## src/rtl/uart8_pkg.sv

```systemverilog
// Shared UART definitions: FSM state type, data width and bit-period helper.
package uart8_pkg;

  localparam int unsigned UART8_DATA_BITS = 8;

  typedef enum logic [2:0] {
    ST_IDLE   = 3'd0,
    ST_START  = 3'd1,
    ST_DATA   = 3'd2,
    ST_PARITY = 3'd3,
    ST_STOP   = 3'd4
  } uart8_state_e;

  // Clock cycles per bit, truncated toward zero.
  function automatic int unsigned uart8_bit_period(input int unsigned clock_rate,
                                                   input int unsigned baud_rate);
    return clock_rate / baud_rate;
  endfunction

endpackage

```

## src/rtl/uart8_transmitter_if.sv

```systemverilog
// Byte handshake and serial line between a frame source and the UART transmitter.
interface uart8_transmitter_if;
  import uart8_pkg::*;

  logic                       txEn;
  logic                       txStart;
  logic [UART8_DATA_BITS-1:0] in;
  logic                       txBusy;
  logic                       txDone;
  logic                       tx;

  modport master (
    output txEn, txStart, in,
    input  txBusy, txDone, tx
  );

  modport slave (
    input  txEn, txStart, in,
    output txBusy, txDone, tx
  );

endinterface

```

## src/rtl/uart8_baud_tick.sv

```systemverilog
// Bit-period timer: counts 0..PERIOD-1 and flags the last count with a registered tick.
module uart8_baud_tick #(
  parameter int unsigned PERIOD = 1250
) (
  input  logic clk,
  input  logic reset,
  input  logic clear,
  output logic tick
);

  localparam int unsigned      CNT_W = (PERIOD > 1) ? $clog2(PERIOD) : 1;
  localparam logic [CNT_W-1:0] LAST  = CNT_W'(PERIOD - 1);

  logic [CNT_W-1:0] count_q, count_d;
  logic             tick_q, tick_d;

  // Next count: held at zero while cleared, otherwise wraps after LAST.
  always_comb begin
    count_d = count_q;
    if (clear) begin
      count_d = '0;
    end else if (count_q == LAST) begin
      count_d = '0;
    end else begin
      count_d = count_q + CNT_W'(1);
    end
    tick_d = (count_d == LAST);
  end

  // Counter and tick registers.
  always_ff @(posedge clk) begin
    if (reset) begin
      count_q <= '0;
      tick_q  <= 1'b0;
    end else begin
      count_q <= count_d;
      tick_q  <= tick_d;
    end
  end

  assign tick = tick_q;

endmodule

```

## src/rtl/uart8_transmitter.sv

```systemverilog
// 8-bit UART transmitter: start bit, eight data bits LSB first, stop bit.
// Define UART8_TX_PARITY_EN to insert an even-parity bit before the stop bit.
module uart8_transmitter
  import uart8_pkg::*;
#(
  parameter int unsigned CLOCK_RATE = 12000000,
  parameter int unsigned BAUD_RATE  = 9600
) (
  input logic               clk,
  input logic               reset,
  uart8_transmitter_if.slave bus
);

  localparam int unsigned D = uart8_bit_period(CLOCK_RATE, BAUD_RATE);
  localparam int unsigned W = UART8_DATA_BITS;

  localparam logic [2:0] IDLE   = 3'(ST_IDLE);
  localparam logic [2:0] START  = 3'(ST_START);
  localparam logic [2:0] DATA   = 3'(ST_DATA);
`ifdef UART8_TX_PARITY_EN
  localparam logic [2:0] PARITY = 3'(ST_PARITY);
`endif
  localparam logic [2:0] STOP   = 3'(ST_STOP);

  localparam logic [2:0] LAST_IDX = 3'(W - 1);

  logic [2:0]   state_q, state_d;
  logic [W-1:0] shift_q, shift_d;
  logic [2:0]   idx_q,   idx_d;
  logic         tx_q,    tx_d;
  logic         busy_q,  busy_d;
  logic         done_q,  done_d;
`ifdef UART8_TX_PARITY_EN
  logic         par_q,   par_d;
`endif

  logic tick;
  logic baud_clear_c;

  // Bit timer is held cleared while idle so each frame starts on a fresh period.
  assign baud_clear_c = (state_q == IDLE);

  uart8_baud_tick #(
    .PERIOD (D)
  ) u_baud_tick (
    .clk   (clk),
    .reset (reset),
    .clear (baud_clear_c),
    .tick  (tick)
  );

  // Frame sequencing and next values of the registered line outputs.
  always_comb begin
    state_d = state_q;
    shift_d = shift_q;
    idx_d   = idx_q;
    tx_d    = tx_q;
    busy_d  = busy_q;
    done_d  = 1'b0;
`ifdef UART8_TX_PARITY_EN
    par_d   = par_q;
`endif
    case (state_q)
      IDLE: begin
        tx_d   = 1'b1;
        busy_d = 1'b0;
        if (bus.txEn && bus.txStart) begin
          shift_d = bus.in;
          idx_d   = '0;
          tx_d    = 1'b0;
          busy_d  = 1'b1;
          state_d = START;
`ifdef UART8_TX_PARITY_EN
          par_d   = ^bus.in;
`endif
        end
      end
      START: begin
        if (tick) begin
          tx_d    = shift_q[0];
          state_d = DATA;
        end
      end
      DATA: begin
        if (tick) begin
          idx_d = idx_q + 3'd1;
          if (idx_q == LAST_IDX) begin
`ifdef UART8_TX_PARITY_EN
            tx_d    = par_q;
            state_d = PARITY;
`else
            tx_d    = 1'b1;
            state_d = STOP;
`endif
          end else begin
            shift_d = {1'b0, shift_q[W-1:1]};
            tx_d    = shift_q[1];
          end
        end
      end
`ifdef UART8_TX_PARITY_EN
      PARITY: begin
        if (tick) begin
          tx_d    = 1'b1;
          state_d = STOP;
        end
      end
`endif
      STOP: begin
        if (tick) begin
          tx_d    = 1'b1;
          busy_d  = 1'b0;
          done_d  = 1'b1;
          state_d = IDLE;
        end
      end
      default: begin
        tx_d    = 1'b1;
        busy_d  = 1'b0;
        state_d = IDLE;
      end
    endcase
  end

  // State and output registers; reset abandons any frame in flight.
  always_ff @(posedge clk) begin
    if (reset) begin
      state_q <= IDLE;
      shift_q <= '0;
      idx_q   <= '0;
      tx_q    <= 1'b1;
      busy_q  <= 1'b0;
      done_q  <= 1'b0;
`ifdef UART8_TX_PARITY_EN
      par_q   <= 1'b0;
`endif
    end else begin
      state_q <= state_d;
      shift_q <= shift_d;
      idx_q   <= idx_d;
      tx_q    <= tx_d;
      busy_q  <= busy_d;
      done_q  <= done_d;
`ifdef UART8_TX_PARITY_EN
      par_q   <= par_d;
`endif
    end
  end

  assign bus.tx     = tx_q;
  assign bus.txBusy = busy_q;
  assign bus.txDone = done_q;

endmodule

```

## src/flat_wrapper.sv

```systemverilog
// flat-port wrapper written by rule: the top's interface ports become plain ports
module uart8_transmitter_flat import uart8_pkg::*;
#(
  parameter int unsigned CLOCK_RATE = 12000000,
  parameter int unsigned BAUD_RATE  = 9600
)
  (clk, reset, bus_txEn, bus_txStart, bus_in, bus_txBusy, bus_txDone, bus_tx);
  uart8_transmitter_if bus_i ();
  input logic clk;
  input logic reset;
  input wire logic [$bits(bus_i.txEn)-1:0] bus_txEn;
  input wire logic [$bits(bus_i.txStart)-1:0] bus_txStart;
  input wire logic [$bits(bus_i.in)-1:0] bus_in;
  output wire logic [$bits(bus_i.txBusy)-1:0] bus_txBusy;
  output wire logic [$bits(bus_i.txDone)-1:0] bus_txDone;
  output wire logic [$bits(bus_i.tx)-1:0] bus_tx;
  assign bus_i.txEn = bus_txEn;
  assign bus_i.txStart = bus_txStart;
  assign bus_i.in = bus_in;
  assign bus_txBusy = bus_i.txBusy;
  assign bus_txDone = bus_i.txDone;
  assign bus_tx = bus_i.tx;
  uart8_transmitter #(.CLOCK_RATE(CLOCK_RATE), .BAUD_RATE(BAUD_RATE)) u_core (.clk(clk), .reset(reset), .bus(bus_i));
endmodule
```

## config.mk

```make
export PLATFORM = asap7
export DESIGN_NAME = uart8_transmitter_flat
export DESIGN_NICKNAME = d
export VERILOG_FILES = /design/src/rtl/uart8_pkg.sv /design/src/rtl/uart8_transmitter_if.sv /design/src/rtl/uart8_baud_tick.sv /design/src/rtl/uart8_transmitter.sv /design/src/flat_wrapper.sv
export SDC_FILE = /design/constraint.sdc
export NUM_CORES = 1
export LEC_CHECK = 0
export BUFFER_PORTS_ARGS = -buffer_cell BUFx2_ASAP7_75t_R
export CAP_MARGIN = 5
export CORE_MARGIN = 1.2
export CORE_UTILIZATION = 59
export CORNER = TC
export DETAILED_ROUTE_END_ITERATION = 12
export GPL_ROUTABILITY_DRIVEN = 0
export PLACE_DENSITY = 0.8
export SYNTH_ARGS = -nofsm -noshare
export SYNTH_HDL_FRONTEND = slang
export SYNTH_SLANG_ARGS = --single-unit
```

## constraint.sdc

```tcl
# times in ps, capacitances in fF
create_clock -name clk -period 360 [get_ports clk]
set_input_delay 36 -clock clk [delete_from_list [all_inputs] [get_ports clk]]
set_output_delay 36 -clock clk [all_outputs]
set_load 3 [all_outputs]
```

# [Yosys cells after proc, flatten, opt, wreduce, memory -nomap -nowiden]
# Cells that the tools add are included.
# Widths: inputs -> output; s select.
[totals] regBits=29 input_bits=12 output_inout_bits=3 word_cells=59
[classes] addsub=2 n_eq_ne=12 muxes=25 bitwise=2 n_reduce_logical=10
[ops] operator="$mux 8" count=3
[ops] operator="$eq 11x11->1 const B" count=2
[ops] operator="$mux 11" count=2
[ops] operator="$mux 3" count=7
[ops] operator="$pmux 8 s2" count=1
[ops] operator="$pmux 3 s4" count=1
[ops] operator="$add 11x1->11 const B" count=1
[ops] operator="$ne 2x2->1 const B" count=5
[ops] operator="$mux 1" count=8
[ops] operator="$eq 3x3->1 const B" count=2
[ops] operator="$pmux 3 s2" count=1
[ops] operator="$reduce_and 3->1" count=2
[ops] operator="$reduce_and 5->1" count=1
[ops] operator="$pmux 1 s4" count=1
[ops] operator="$reduce_and 4->1" count=1
[ops] operator="$reduce_or 2->1" count=2
[ops] operator="$add 3x1->3 const B" count=1
[ops] operator="$eq 3x1->1 const B" count=1
[ops] operator="$eq 3x2->1 const B" count=1
[ops] operator="$logic_not 3->1" count=1
[ops] operator="$pmux 1 s3" count=1
[ops] operator="$ne 2x1->1 const B" count=1
[ops] operator="$not 1->1" count=2
[ops] operator="$reduce_and 2->1" count=1
[ops] operator="other kinds (2)" count=2

# [Longest topological paths before layout]
# Gate-level depths: netlist of the first run.
[logic_depth] word_depth=4 ltp_mapped=8 mapped_depth_nobuf=5

# [Modules after synthesis]
# A second synthesis of the first run with hierarchy kept.
[unflattened] hier_cells=187 hier_area_um2=25.019
[modules_own_cells] module="uart8_transmitter" n_inst=1 cells_per_inst=123 area_per_inst_um2=16.257
[modules_own_cells] module="uart8_baud_tick" n_inst=1 cells_per_inst=64 area_per_inst_um2=8.763

# [Worst setup path before layout of the first run]
# Ideal clock, no wire load.
[synth_timing] path_kind="register to register" from="register u_core.u_baud_tick.count_q[0]" to="register u_core.u_baud_tick.count_q[10]" arrival_ps=267.9 required_time_ps=345.5 slack_ps=77.6 stages_incl_launch_ff=6 synth_period_minus_slack_ps=282.4 cell_sequence="DFFHQNx1 -> OR3x1 -> OR5x1 -> OR3x1 -> XOR2x2 -> AND2x4"
[synth_between] elab_chain_cells=3
[synth_rtl] element="start: declaration" line="uart8_baud_tick.sv:14" rtl="logic [CNT_W-1:0] count_q, count_d;"
[synth_rtl] element="start signal: assignment" line="uart8_baud_tick.sv:36" rtl="count_q <= count_d;"
[synth_rtl] element="$add 11x1->11 or $eq 11x11->1 (tied branches)" line="uart8_baud_tick.sv:25, uart8_baud_tick.sv:22"
[synth_rtl] element="$mux 11 (*)" line="uart8_baud_tick.sv:22" rtl="end else if (count_q == LAST) begin"
[synth_rtl] element="$mux 11 (*)" line="uart8_baud_tick.sv:20" rtl="if (clear) begin"
# Every way passes the cells marked *; elsewhere a longest branch is shown, timed or not.
# A chain may end at the register's enable or synchronous reset.

# [Worst setup path after layout of the first run]
# Ends and elaborated chain as after synthesis.

==> flow_summary.toml, run 1 <==
[sta]
max_freq_mhz = 3360
layout_worst_path_cycle_share_pct = 82.7
fin_tns_setup_ps = 0
report.final.setup_viol = 0
slew-limit-headroom_pct = 62.7
skew_ps = 5.50
hold_violations = 0
worstMarginPinSlew_ps = 120
number_of_pins_with_negative_max_slew_slack_in_the_final_report = 0
hold_slack_ps = 5.58
rsz0062_at_grt = "no"
layout_min_cycle_time_ps = 298

[die]
initial_core_util_pct = 61.5
num_rows = 22
number_of_top_level_pins = 15
chipHeight_um = 8.55
die_w_um = 8.55
die_area_sq_um = 73.1
core_area_sq_um = 36.2

[finish]
post_route_cells_drive_above_1_share_pct = 32.3
non_filler_cells_final = 233
nNetsFinal = 200
flow.area_growth_from_synthesis_pct = 9.94
insertedDiodeCount = 0

[clock_network]
cts_made_buffers = 5
number_of_buffers_inserted_to_repair_setup_after_cts = 0
cts_sinks = 29
worst_skew_pair.late_latency_ps = 51
cts_tree = "built"
ctsHtreeMaxLevel = 2
post_cts_resize_count = 0
clockRootBuffer = "BUFx2"
cts_hold_buffers = 0
clk_transition_reported_paths_ps = 29
clockBufferDepth = 2

[detailed_routing]
num_vias = 1526
wl_um = 373
route.detailed.wl_per_inst_um = 1.60
ant_nets = 0
drt_first_iter_violations = 33
first_pass_iters = 2
post-route-drc-count = 0
via_cell_ratio = 6.55

[worst_setup_path]
timing.critical_path.required_ps = 403
crit_path_max_incr_delay_ps = 78
worst_path_most_repeated_cell = "OR3x1"
timing.setup.critical_path_class = "flip-flop to flip-flop"
cp-start-kind = "flip-flop"
setup.worst_path.end_class = "flip-flop"
path_delay_family = "simple AND/OR/NAND/NOR gates"
critical_path.n_buffers_inverters = 0
critPathMaxFanout = 7
crit_path_top_delay_cell = "DFFHQNx1"
path_cells = "OR3x1, OR5x1, OR3x1, XOR2x2, AND2x4"
worst-endpoint-arrival_ps = 340

[place]
dp.cells = 225
dp.final_hpwl_um = 275
io_buffers = 14

[global_routing]
first_pass_grt_wire_length_um = 633
track_usage_pct = 7.08
globalRouteOverflowTotal = 0
pin_count_of_the_biggest_net_entering_global_routing = 16
via_count_of_the_first_global_routing_pass = 1489

[logic_synthesis]
ys_async_sr_fraction_pct = 0
top_post_synthesis_cells_by_area = "DFFHQNx1, OA211x2, NAND2x1"
synth_top_flop_cell = "DFFHQNx1"
synth_largest_area_cell = "DFFHQNx1"
post_synth_top_area_share_pct = 37.9
post_synth_inst_count = 175
synth_seq_cells = 29
synth.avg_cell_area_sq_um = 0.127
syn_area_sq_um = 22.3
part_of_the_yosys_area_used_for_sequential_elements_pct = 37.9
syn-num-nets = 187
synth.distinct_cells = 30
synth.yosys.warnings = 1

[pwr]
static_leakage_nw = 21.1
vdd.ir_drop.worst_uv = 2220
power.density_cell_area_nw_per_um2 = 7260

[run]
maxCapViolations = 0

[status]
status = "finished clean"

[worst_hold_path]
worstHoldPathType = "input port to flip-flop"
==> cell usage in the layout, fill, tap and decap left out, drive strengths merged, types with 8 or more instances in the layout <==
master	n
DFFHQN	29
AND2	8
AND3	12
OA21	9
OR3	10
NOR2	15
BUF	22
INV	15
OA211	12
AO21	11
NAND2	15
==> where the power goes <==
group | internal [mW] | leakage [nW] | total, mW | switching, mW
Clock | 0.0229 | 0.622 | 0.0564 | 0.0335
Sequential | 0.0988 | 6.41 | 0.102 | 0.00311
Combinational | 0.0101 | 14.1 | 0.0197 | 0.00958
==> cell families after synthesis <==
kind of cell,synth area share [%]
adder cells (fa/ha/maj),0.588
buffers and inverters,6.41
XOR/XNOR,2.94
AO/OA/AOI/OAI,21.4
AND/OR/NAND/NOR,30.7
flip-flops,37.9
==> metrics by stage <==
stage / cell area, sq um / total power, mW / setup WS [ps] / utilization (%)
floorplan: 22.3 / 0.123 / 77.6 / -
global placement: 23.9 / 0.125 / 72.7 / 65.9
detailed placement: 23.9 / 0.126 / 66.1 / 65.9
CTS: 24.5 / 0.179 / 64.2 / 67.7
global route: 24.5 / 0.183 / 56.4 / 67.7
finish: 24.5 / 0.178 / 62.4 / 67.7
==> Yosys cell counts, types with 2 or more instances <==
| library cell | n |
|---|---|
| AND3x1 | 11 |
| AND4x1 | 5 |
| OA21x2 | 9 |
| AOI21x1 | 3 |
| OR3x1 | 10 |
| OR5x1 | 2 |
| OR2x2 | 3 |
| AO21x1 | 11 |
| AND2x2 | 7 |
| NOR2x1 | 15 |
| BUFx3 | 5 |
| XOR2x2 | 2 |
| BUFx2 | 3 |
| OAI21x1 | 6 |
| INVx1 | 13 |
| OR4x1 | 3 |
| DFFHQNx1 | 29 |
| OA211x2 | 12 |
| NAND2x1 | 15 |
==> worst paths after layout <==
kind | from | to | slack, ps | cells after the start
setup / recovery | u_core.u_baud_tick.count_q[0]$_SDFF_PP0_ | u_core.u_baud_tick.count_q[10]$_SDFF_PP0_ | 62 | 5
hold / removal | reset | u_core.bus.txBusy$_SDFFE_PP0P_ | 6 | 2
setup reg to reg | u_core.u_baud_tick.count_q[0]$_SDFF_PP0_ | u_core.u_baud_tick.count_q[10]$_SDFF_PP0_ | 62 | 5
hold reg to reg | u_core.bus.txBusy$_SDFFE_PP0P_ | u_core.bus.txBusy$_SDFFE_PP0P_ | 66 | 2
==> cell type report <==
type | instances | area [sq um]
clock buffers | 7 | 0.554
clock inverters | 1 | 0.0729
fillers | 199 | 11.7
inverters | 14 | 0.627
multi-input cells | 123 | 12.4
flip-flops and latches | 29 | 8.46
well taps | 44 | 1.28
repair buffers | 15 | 1.11
==> registers in the layout, indices dropped and copies added, names as in the netlist <==
register and flops:
u_core.idx_q 3, u_core.bus.txDone 1, u_core.u_baud_tick.count_q 11, u_core.u_baud_tick.tick 1, u_core.bus.txBusy 1, u_core.shift_q 8
u_core.bus.tx 1, u_core.state_q 3
==> layer usage <==
layer,routed length [um],global-route usage (%)
M7,0,0
M5,18,2.88
M6,0,0
M4,26,2.99
M2,133,13.6
M3,195,14.9
Power figures use the tool's default switching activity.
==> run 2: changes to the inputs <==
CORE_UTILIZATION = 53   (was 59)
PLACE_DENSITY = 0.76   (was 0.8)
clock period = 260 ps   (was 360 ps; I/O delays follow)
==> run 2 against run 1 <==
  * Routed wire length increased by 2.4%
  * Largest power group unchanged
  * Worst hold slack improved by 5.6 ps
  * Count of clock-buffer cells in the layout unchanged
==> flow_summary.toml, run 2 (synthesis results as in run 1) <==
[finish]
seqCellArea_sq_um = 8.46
num-fill-cells = 212
insertedDiodeCount = 0
flow.area_growth_from_synthesis_pct = 19.5
nNetsFinal = 224
largest_reg_flops = 11
reg_top3 = "u_core.u_baud_tick.count_q: 11 flops, u_core.shift_q: 8 flops"
largest-register = "u_core.u_baud_tick.count_q"
post_route_cells_drive_above_1_share_pct = 39.6
finalInstanceArea_sq_um = 26.7
post_route_utilization_pct = 66.8
multi_input_area_sq_um = 12.4
layout_commonest_cell = "DFFHQNx1"
final_cell_mix = "DFFHQNx1, BUFx3, BUFx2, NAND2x1, NOR2x1"

[worst_setup_path]
crit-reg2reg-launch = "u_core.u_baud_tick.count_q[1]$_SDFF_PP0_"
cp-start-kind = "flip-flop"
worst-endpoint-arrival_ps = 292
reg2reg_setup_slack_ps = 6
timing.critical_path.required_ps = 298
timing.setup.critical_path_class = "flip-flop to flip-flop"
worst-r2r-cell-count = 5
critPathMaxFanout = 4
timing.rr.end = "u_core.u_baud_tick.count_q[10]$_SDFF_PP0_"
setup.worst_path.end_class = "flip-flop"

[sta]
report.final.setup_viol = 0
setup_ws_ps = 5.84
number_of_pins_with_negative_max_slew_slack_in_the_final_report = 0
max_freq_mhz = 3930
layout_min_cycle_time_ps = 254
layout_worst_path_cycle_share_pct = 97.8
skew_ps = 4.71
worstMarginPinSlew_ps = 62.8
hold_violations = 0
slew-limit-headroom_pct = 80.4
fin_tns_setup_ps = 0
rsz0062_at_grt = "no"

[die]
die_area_sq_um = 79.0
die_w_um = 8.89
core_area_sq_um = 39.9
num_rows = 23
initial_core_util_pct = 55.9
number_of_top_level_pins = 15
chipHeight_um = 8.89

[detailed_routing]
post-route-drc-count = 0
num_vias = 1646
m4_length_um = 29
route.detailed.wl_per_inst_um = 1.48
first_pass_iters = 2
via_cell_ratio = 6.38
wl_m3_um = 192
detail_route.wirelength.m2_um = 152
wl_um = 382
drt_first_iter_violations = 43
ant_nets = 0

[clock_network]
post_cts_resize_count = 0
clockRootBuffer = "BUFx2"
worst_skew_pair.late_latency_ps = 49
cts_tree = "built"
cts_sinks = 29
cts_made_buffers = 5
ctsHtreeMaxLevel = 2
clockBufferDepth = 2
clk_transition_reported_paths_ps = 28

[worst_hold_path]
min_from = "bus_in[7]"
worstHoldPathType = "input port to flip-flop"
whs_path_depth = 3
timing.hold.worst_endpoint = "u_core.shift_q[7]$_SDFFE_PP0P_"

[place]
io_buffers = 14
detailed_place.area_sq_um = 25.7
dp.final_hpwl_um = 288
dp_slack_ps = 3.64

[global_routing]
globalRouteOverflowTotal = 0
first_pass_grt_wire_length_um = 664
track_usage_pct = 6.48
pin_count_of_the_biggest_net_entering_global_routing = 16
via_count_of_the_first_global_routing_pass = 1552

[status]
status = "finished clean"

[pwr]
static_leakage_nw = 25.5
vdd.ir_drop.worst_uv = 3770
power.density_cell_area_nw_per_um2 = 9250
finalPower_mw = 0.247

[run]
maxCapViolations = 0
-- run 2: what timing repair did --
item	CTS	global route
setup endpoints to repair	0	9
setup buffers	0	3
hold endpoints to repair	1	0
hold buffers	1	0
-- run 2: routing by layer --
| layer | GRT usage (%) | vias up | part of all wire (%) |
|---|---|---|---|
| M7 | 0 | - | 0 |
| M1 | - | 680 | - |
| M2 | 14.5 | 880 | 40 |
| M5 | 1.70 | 0 | 2.1 |
| M3 | 12.4 | 73 | 50 |
| M6 | 0 | 0 | 0 |
| M4 | 2.99 | 13 | 7.6 |
-- run 2: worst max path at each step --
stage	startpoint	to	slack, ps	cells past startpoint
global placement	u_core.u_baud_tick.count_q[1]$_SDFF_PP0_	u_core.u_baud_tick.count_q[10]$_SDFF_PP0_	8	5
detailed placement	u_core.u_baud_tick.count_q[1]$_SDFF_PP0_	u_core.u_baud_tick.count_q[10]$_SDFF_PP0_	4	5
finish	u_core.u_baud_tick.count_q[1]$_SDFF_PP0_	u_core.u_baud_tick.count_q[10]$_SDFF_PP0_	6	5
CTS	u_core.u_baud_tick.count_q[1]$_SDFF_PP0_	u_core.u_baud_tick.count_q[10]$_SDFF_PP0_	0.4	5
floorplan	u_core.u_baud_tick.count_q[0]$_SDFF_PP0_	u_core.u_baud_tick.count_q[10]$_SDFF_PP0_	-20	5
global route	u_core.u_baud_tick.count_q[0]$_SDFF_PP0_	u_core.u_baud_tick.count_q[10]$_SDFF_PP0_	0.8	5
-- run 2: where the power goes --
| group | internal, mW | switching (mW) |
|---|---|---|
| Clock | 0.0303 | 0.0433 |
| Combinational | 0.0175 | 0.0155 |
| Sequential | 0.137 | 0.00305 |
| Total | 0.185 | 0.0619 |
-- run 2: per-stage QoR --
stage                     hold slack (ps)  instances
after floorplan                      50.6        175
after global placement               56.0        247
after detailed placement             57.7        247
after CTS                            10.2        255
after global routing                 8.08        258
final                                11.2        258
-- run 2: layout make-up --
type | instances | share of cell area, %
clock buffers | 7 | 2.08
repair buffers | 39 | 12.2
well taps | 46 | 5.03
multi-input cells | 123 | 46.6
inverters | 14 | 2.35
flip-flops and latches | 29 | 31.7
-- run 2: worst max-delay path, stage by stage (launching register included) --
cell	delay [ps]
DFFHQNx1	56
OR3x1	35
OR5x1	60
OR3x1	38
XOR2x2	36
AND2x4	18
==> run 3: changes to the inputs <==
ABC_AREA = 1   (was default)
CORE_UTILIZATION = 54   (was 53)
PLACE_DENSITY = 0.77   (was 0.76)
==> run 3 against run 2 <==
  * Routed wire length rose by 4.2%
  * Final cell count rose by 5.4%
  * Sequential share of layout area fell by 1.8 points
  * Non-clock buffer count fell by 12
  * Global-route usage fell by 0.33 points
  * Sequential power rose by 3%
  * Fmax rose by 0.70%
  * Utilization fell by 1.5 points
==> flow_summary.toml, run 3 <==
[worst_setup_path]
critical_path.n_buffers_inverters = 2
path_delay_family = "flip-flops"
worst-r2r-cell-count = 8
reg2reg_setup_slack_ps = 8
critPathMaxFanout = 15
timing.rr.end = "u_core.shift_q[4]$_SDFFE_PP0P_"
cp-start-kind = "flip-flop"
timing.critical_path.required_ps = 295
crit_path_top_delay_cell = "DFFHQNx1"
path_cells = "NAND2x2, NOR2x2, INVx3, BUFx6f, NAND2x1, OA21x2, AO21x1, AOI21x1"
setup.worst_path.end_class = "flip-flop"
crit-reg2reg-launch = "u_core.state_q[0]$_SDFFE_PP0P_"
timing.setup.critical_path_class = "flip-flop to flip-flop"
crit_path_max_incr_delay_ps = 73
worst-endpoint-arrival_ps = 288

[logic_synthesis]
top_post_synthesis_cells_by_area = "DFFHQNx1, AOI21x1, NOR2x1"
yosys.cell_count.top_type = "DFFHQNx1"
synth_top_flop_cell = "DFFHQNx1"
synth_largest_area_cell = "DFFHQNx1"
synth_seq_cells = 29
synth.avg_cell_area_sq_um = 0.127
ys_async_sr_fraction_pct = 0
syn-num-nets = 208
part_of_the_yosys_area_used_for_sequential_elements_pct = 34.0
ys_top_cells_by_count = "DFFHQNx1, INVx1, NOR2x1, NAND2x1, AOI21x1"
synth.distinct_cells = 33
syn_area_sq_um = 24.9
synth.yosys.warnings = 1
post_synth_top_area_share_pct = 34.0
post_synth_inst_count = 196

[detailed_routing]
route.detailed.wl_per_inst_um = 1.46
wl_um = 398
m4_length_um = 31
post-route-drc-count = 0
first_pass_iters = 4
ant_nets = 0
num_vias = 1642
wl_m3_um = 202
detail_route.wirelength.m2_um = 155
drt_first_iter_violations = 14
via_cell_ratio = 6.04

[clock_network]
cts_hold_buffers = 0
clockRootBuffer = "BUFx2"
ctsHtreeMaxLevel = 2
worst_skew_pair.late_latency_ps = 49
cts_sinks = 29
clockBufferDepth = 2
clk_transition_reported_paths_ps = 27
cts_tree = "built"
cts_made_buffers = 5

[finish]
post_route_cells_drive_above_1_share_pct = 31.3
final_cell_mix = "DFFHQNx1, INVx1, NOR2x1, BUFx2, NAND2x1"
post_route_utilization_pct = 65.3
largest_reg_flops = 11
largest-register = "u_core.u_baud_tick.count_q"
flow.area_growth_from_synthesis_pct = 14.0
finalInstanceArea_sq_um = 28.3
insertedDiodeCount = 0
layout_commonest_cell = "DFFHQNx1"
seqCellArea_sq_um = 8.47
num-fill-cells = 235
multi_input_area_sq_um = 14.3
nNetsFinal = 236
reg_top3 = "u_core.u_baud_tick.count_q: 11 flops, u_core.shift_q: 8 flops"

[die]
initial_core_util_pct = 57.3
die_w_um = 9.18
die_area_sq_um = 84.3
chipHeight_um = 9.18
num_rows = 24
number_of_top_level_pins = 15
core_area_sq_um = 43.4

[global_routing]
first_pass_grt_wire_length_um = 689
globalRouteOverflowTotal = 0
track_usage_pct = 6.15
pin_count_of_the_biggest_net_entering_global_routing = 16
via_count_of_the_first_global_routing_pass = 1641

[sta]
max_freq_mhz = 3960
fin_tns_setup_ps = 0
skew_ps = 4.65
slew-limit-headroom_pct = 73.1
worstMarginPinSlew_ps = 86.0
number_of_pins_with_negative_max_slew_slack_in_the_final_report = 0
hold_violations = 0
layout_min_cycle_time_ps = 252
report.final.setup_viol = 0
layout_worst_path_cycle_share_pct = 97.1

[place]
dp.final_hpwl_um = 325
io_buffers = 14
detailed_place.area_sq_um = 27.6

[worst_hold_path]
whs_path_depth = 3
worstHoldPathType = "input port to flip-flop"
timing.hold.worst_endpoint = "u_core.shift_q[7]$_SDFFE_PP0P_"
min_from = "bus_in[7]"

[status]
status = "finished clean"

[pwr]
static_leakage_nw = 24.1
vdd.ir_drop.worst_uv = 1980
power.density_cell_area_nw_per_um2 = 9490

[run]
maxCapViolations = 0
-- run 3: cell types whose count changed in the layout (fill, tap and decap cells not counted), moves of 3 or more --
cell     delta
AOI21x1    +14
BUFx3      -11
OA211x2    -11
NAND2x2     +4
NAND3x1     +6
AND3x1      -8
NOR3x1      +3
NOR2x2      +3
OAI21x1     +3
AO21x1      +5
NOR2x1      +5
OR3x1       -8
INVx1      +12
NAND2x1     +4
-- run 3: cells by family after synthesis --
family	after synthesis	share of synthesized area (%)
XOR/XNOR	1	0.645
buffers and inverters	35	8.50
AO/OA/AOI/OAI	53	22.9
AND/OR/NAND/NOR	78	33.9
flip-flops	29	34.0
-- run 3: worst max-delay path by stage --
stage,from,to,slack (ps),cells after the start
floorplan,u_core.state_q[0]$_SDFFE_PP0P_,u_core.shift_q[0]$_SDFFE_PP0P_,16,7
global placement,u_core.state_q[0]$_SDFFE_PP0P_,u_core.shift_q[0]$_SDFFE_PP0P_,13,7
detailed placement,u_core.state_q[0]$_SDFFE_PP0P_,u_core.shift_q[0]$_SDFFE_PP0P_,7,7
CTS,u_core.state_q[0]$_SDFFE_PP0P_,u_core.shift_q[0]$_SDFFE_PP0P_,5,7
global route,u_core.state_q[0]$_SDFFE_PP0P_,u_core.shift_q[4]$_SDFFE_PP0P_,-0.6,8
finish,u_core.state_q[0]$_SDFFE_PP0P_,u_core.shift_q[4]$_SDFFE_PP0P_,8,8
-- run 3: what timing repair did --
item / CTS / global route
setup buffers: 0 / 2
resized for setup: 0 / 1
setup endpoints to repair: 0 / 9
-- run 3: worst min-delay path, cell delays in order --
cell	delay, ps
BUFx2	15
AND3x1	14
OA21x2	22
-- run 3: power by group --
group          total [mW]  internal, mW  switching (mW)
Combinational      0.0519        0.0228          0.0291
Clock              0.0727        0.0303          0.0424
Sequential          0.144         0.139         0.00487
-- run 3: final cells by class --
class	instances	share of cell area [%]
well taps	48	4.94
repair buffers	27	7.82
flip-flops and latches	29	29.9
multi-input cells	132	50.4
inverters	29	4.94
clock buffers	7	1.96
-- run 3: stage by stage --
| step | setup slack [ps] | power [mW] | hold WS [ps] | std cells |
|---|---|---|---|---|
| after floorplan | 16.3 | 0.191 | 35.2 | 196 |
| after global placement | 12.5 | 0.200 | 52.7 | 263 |
| after detailed placement | 6.69 | 0.201 | 53.1 | 263 |
| after CTS | 5.27 | 0.269 | 10.5 | 270 |
| after global routing | -0.630 | 0.277 | 10.3 | 272 |
| final | 7.61 | 0.269 | 11.8 | 272 |
-- run 3: per-layer routing --
layer | up-vias | GRT usage [%] | share of wire, %
M1 | 691 | - | -
M2 | 865 | 12.7 | 39
M3 | 74 | 12.7 | 51
M4 | 12 | 2.62 | 7.8
M5 | 0 | 1.63 | 2.0
M6 | 0 | 0 | 0
M7 | - | 0 | 0
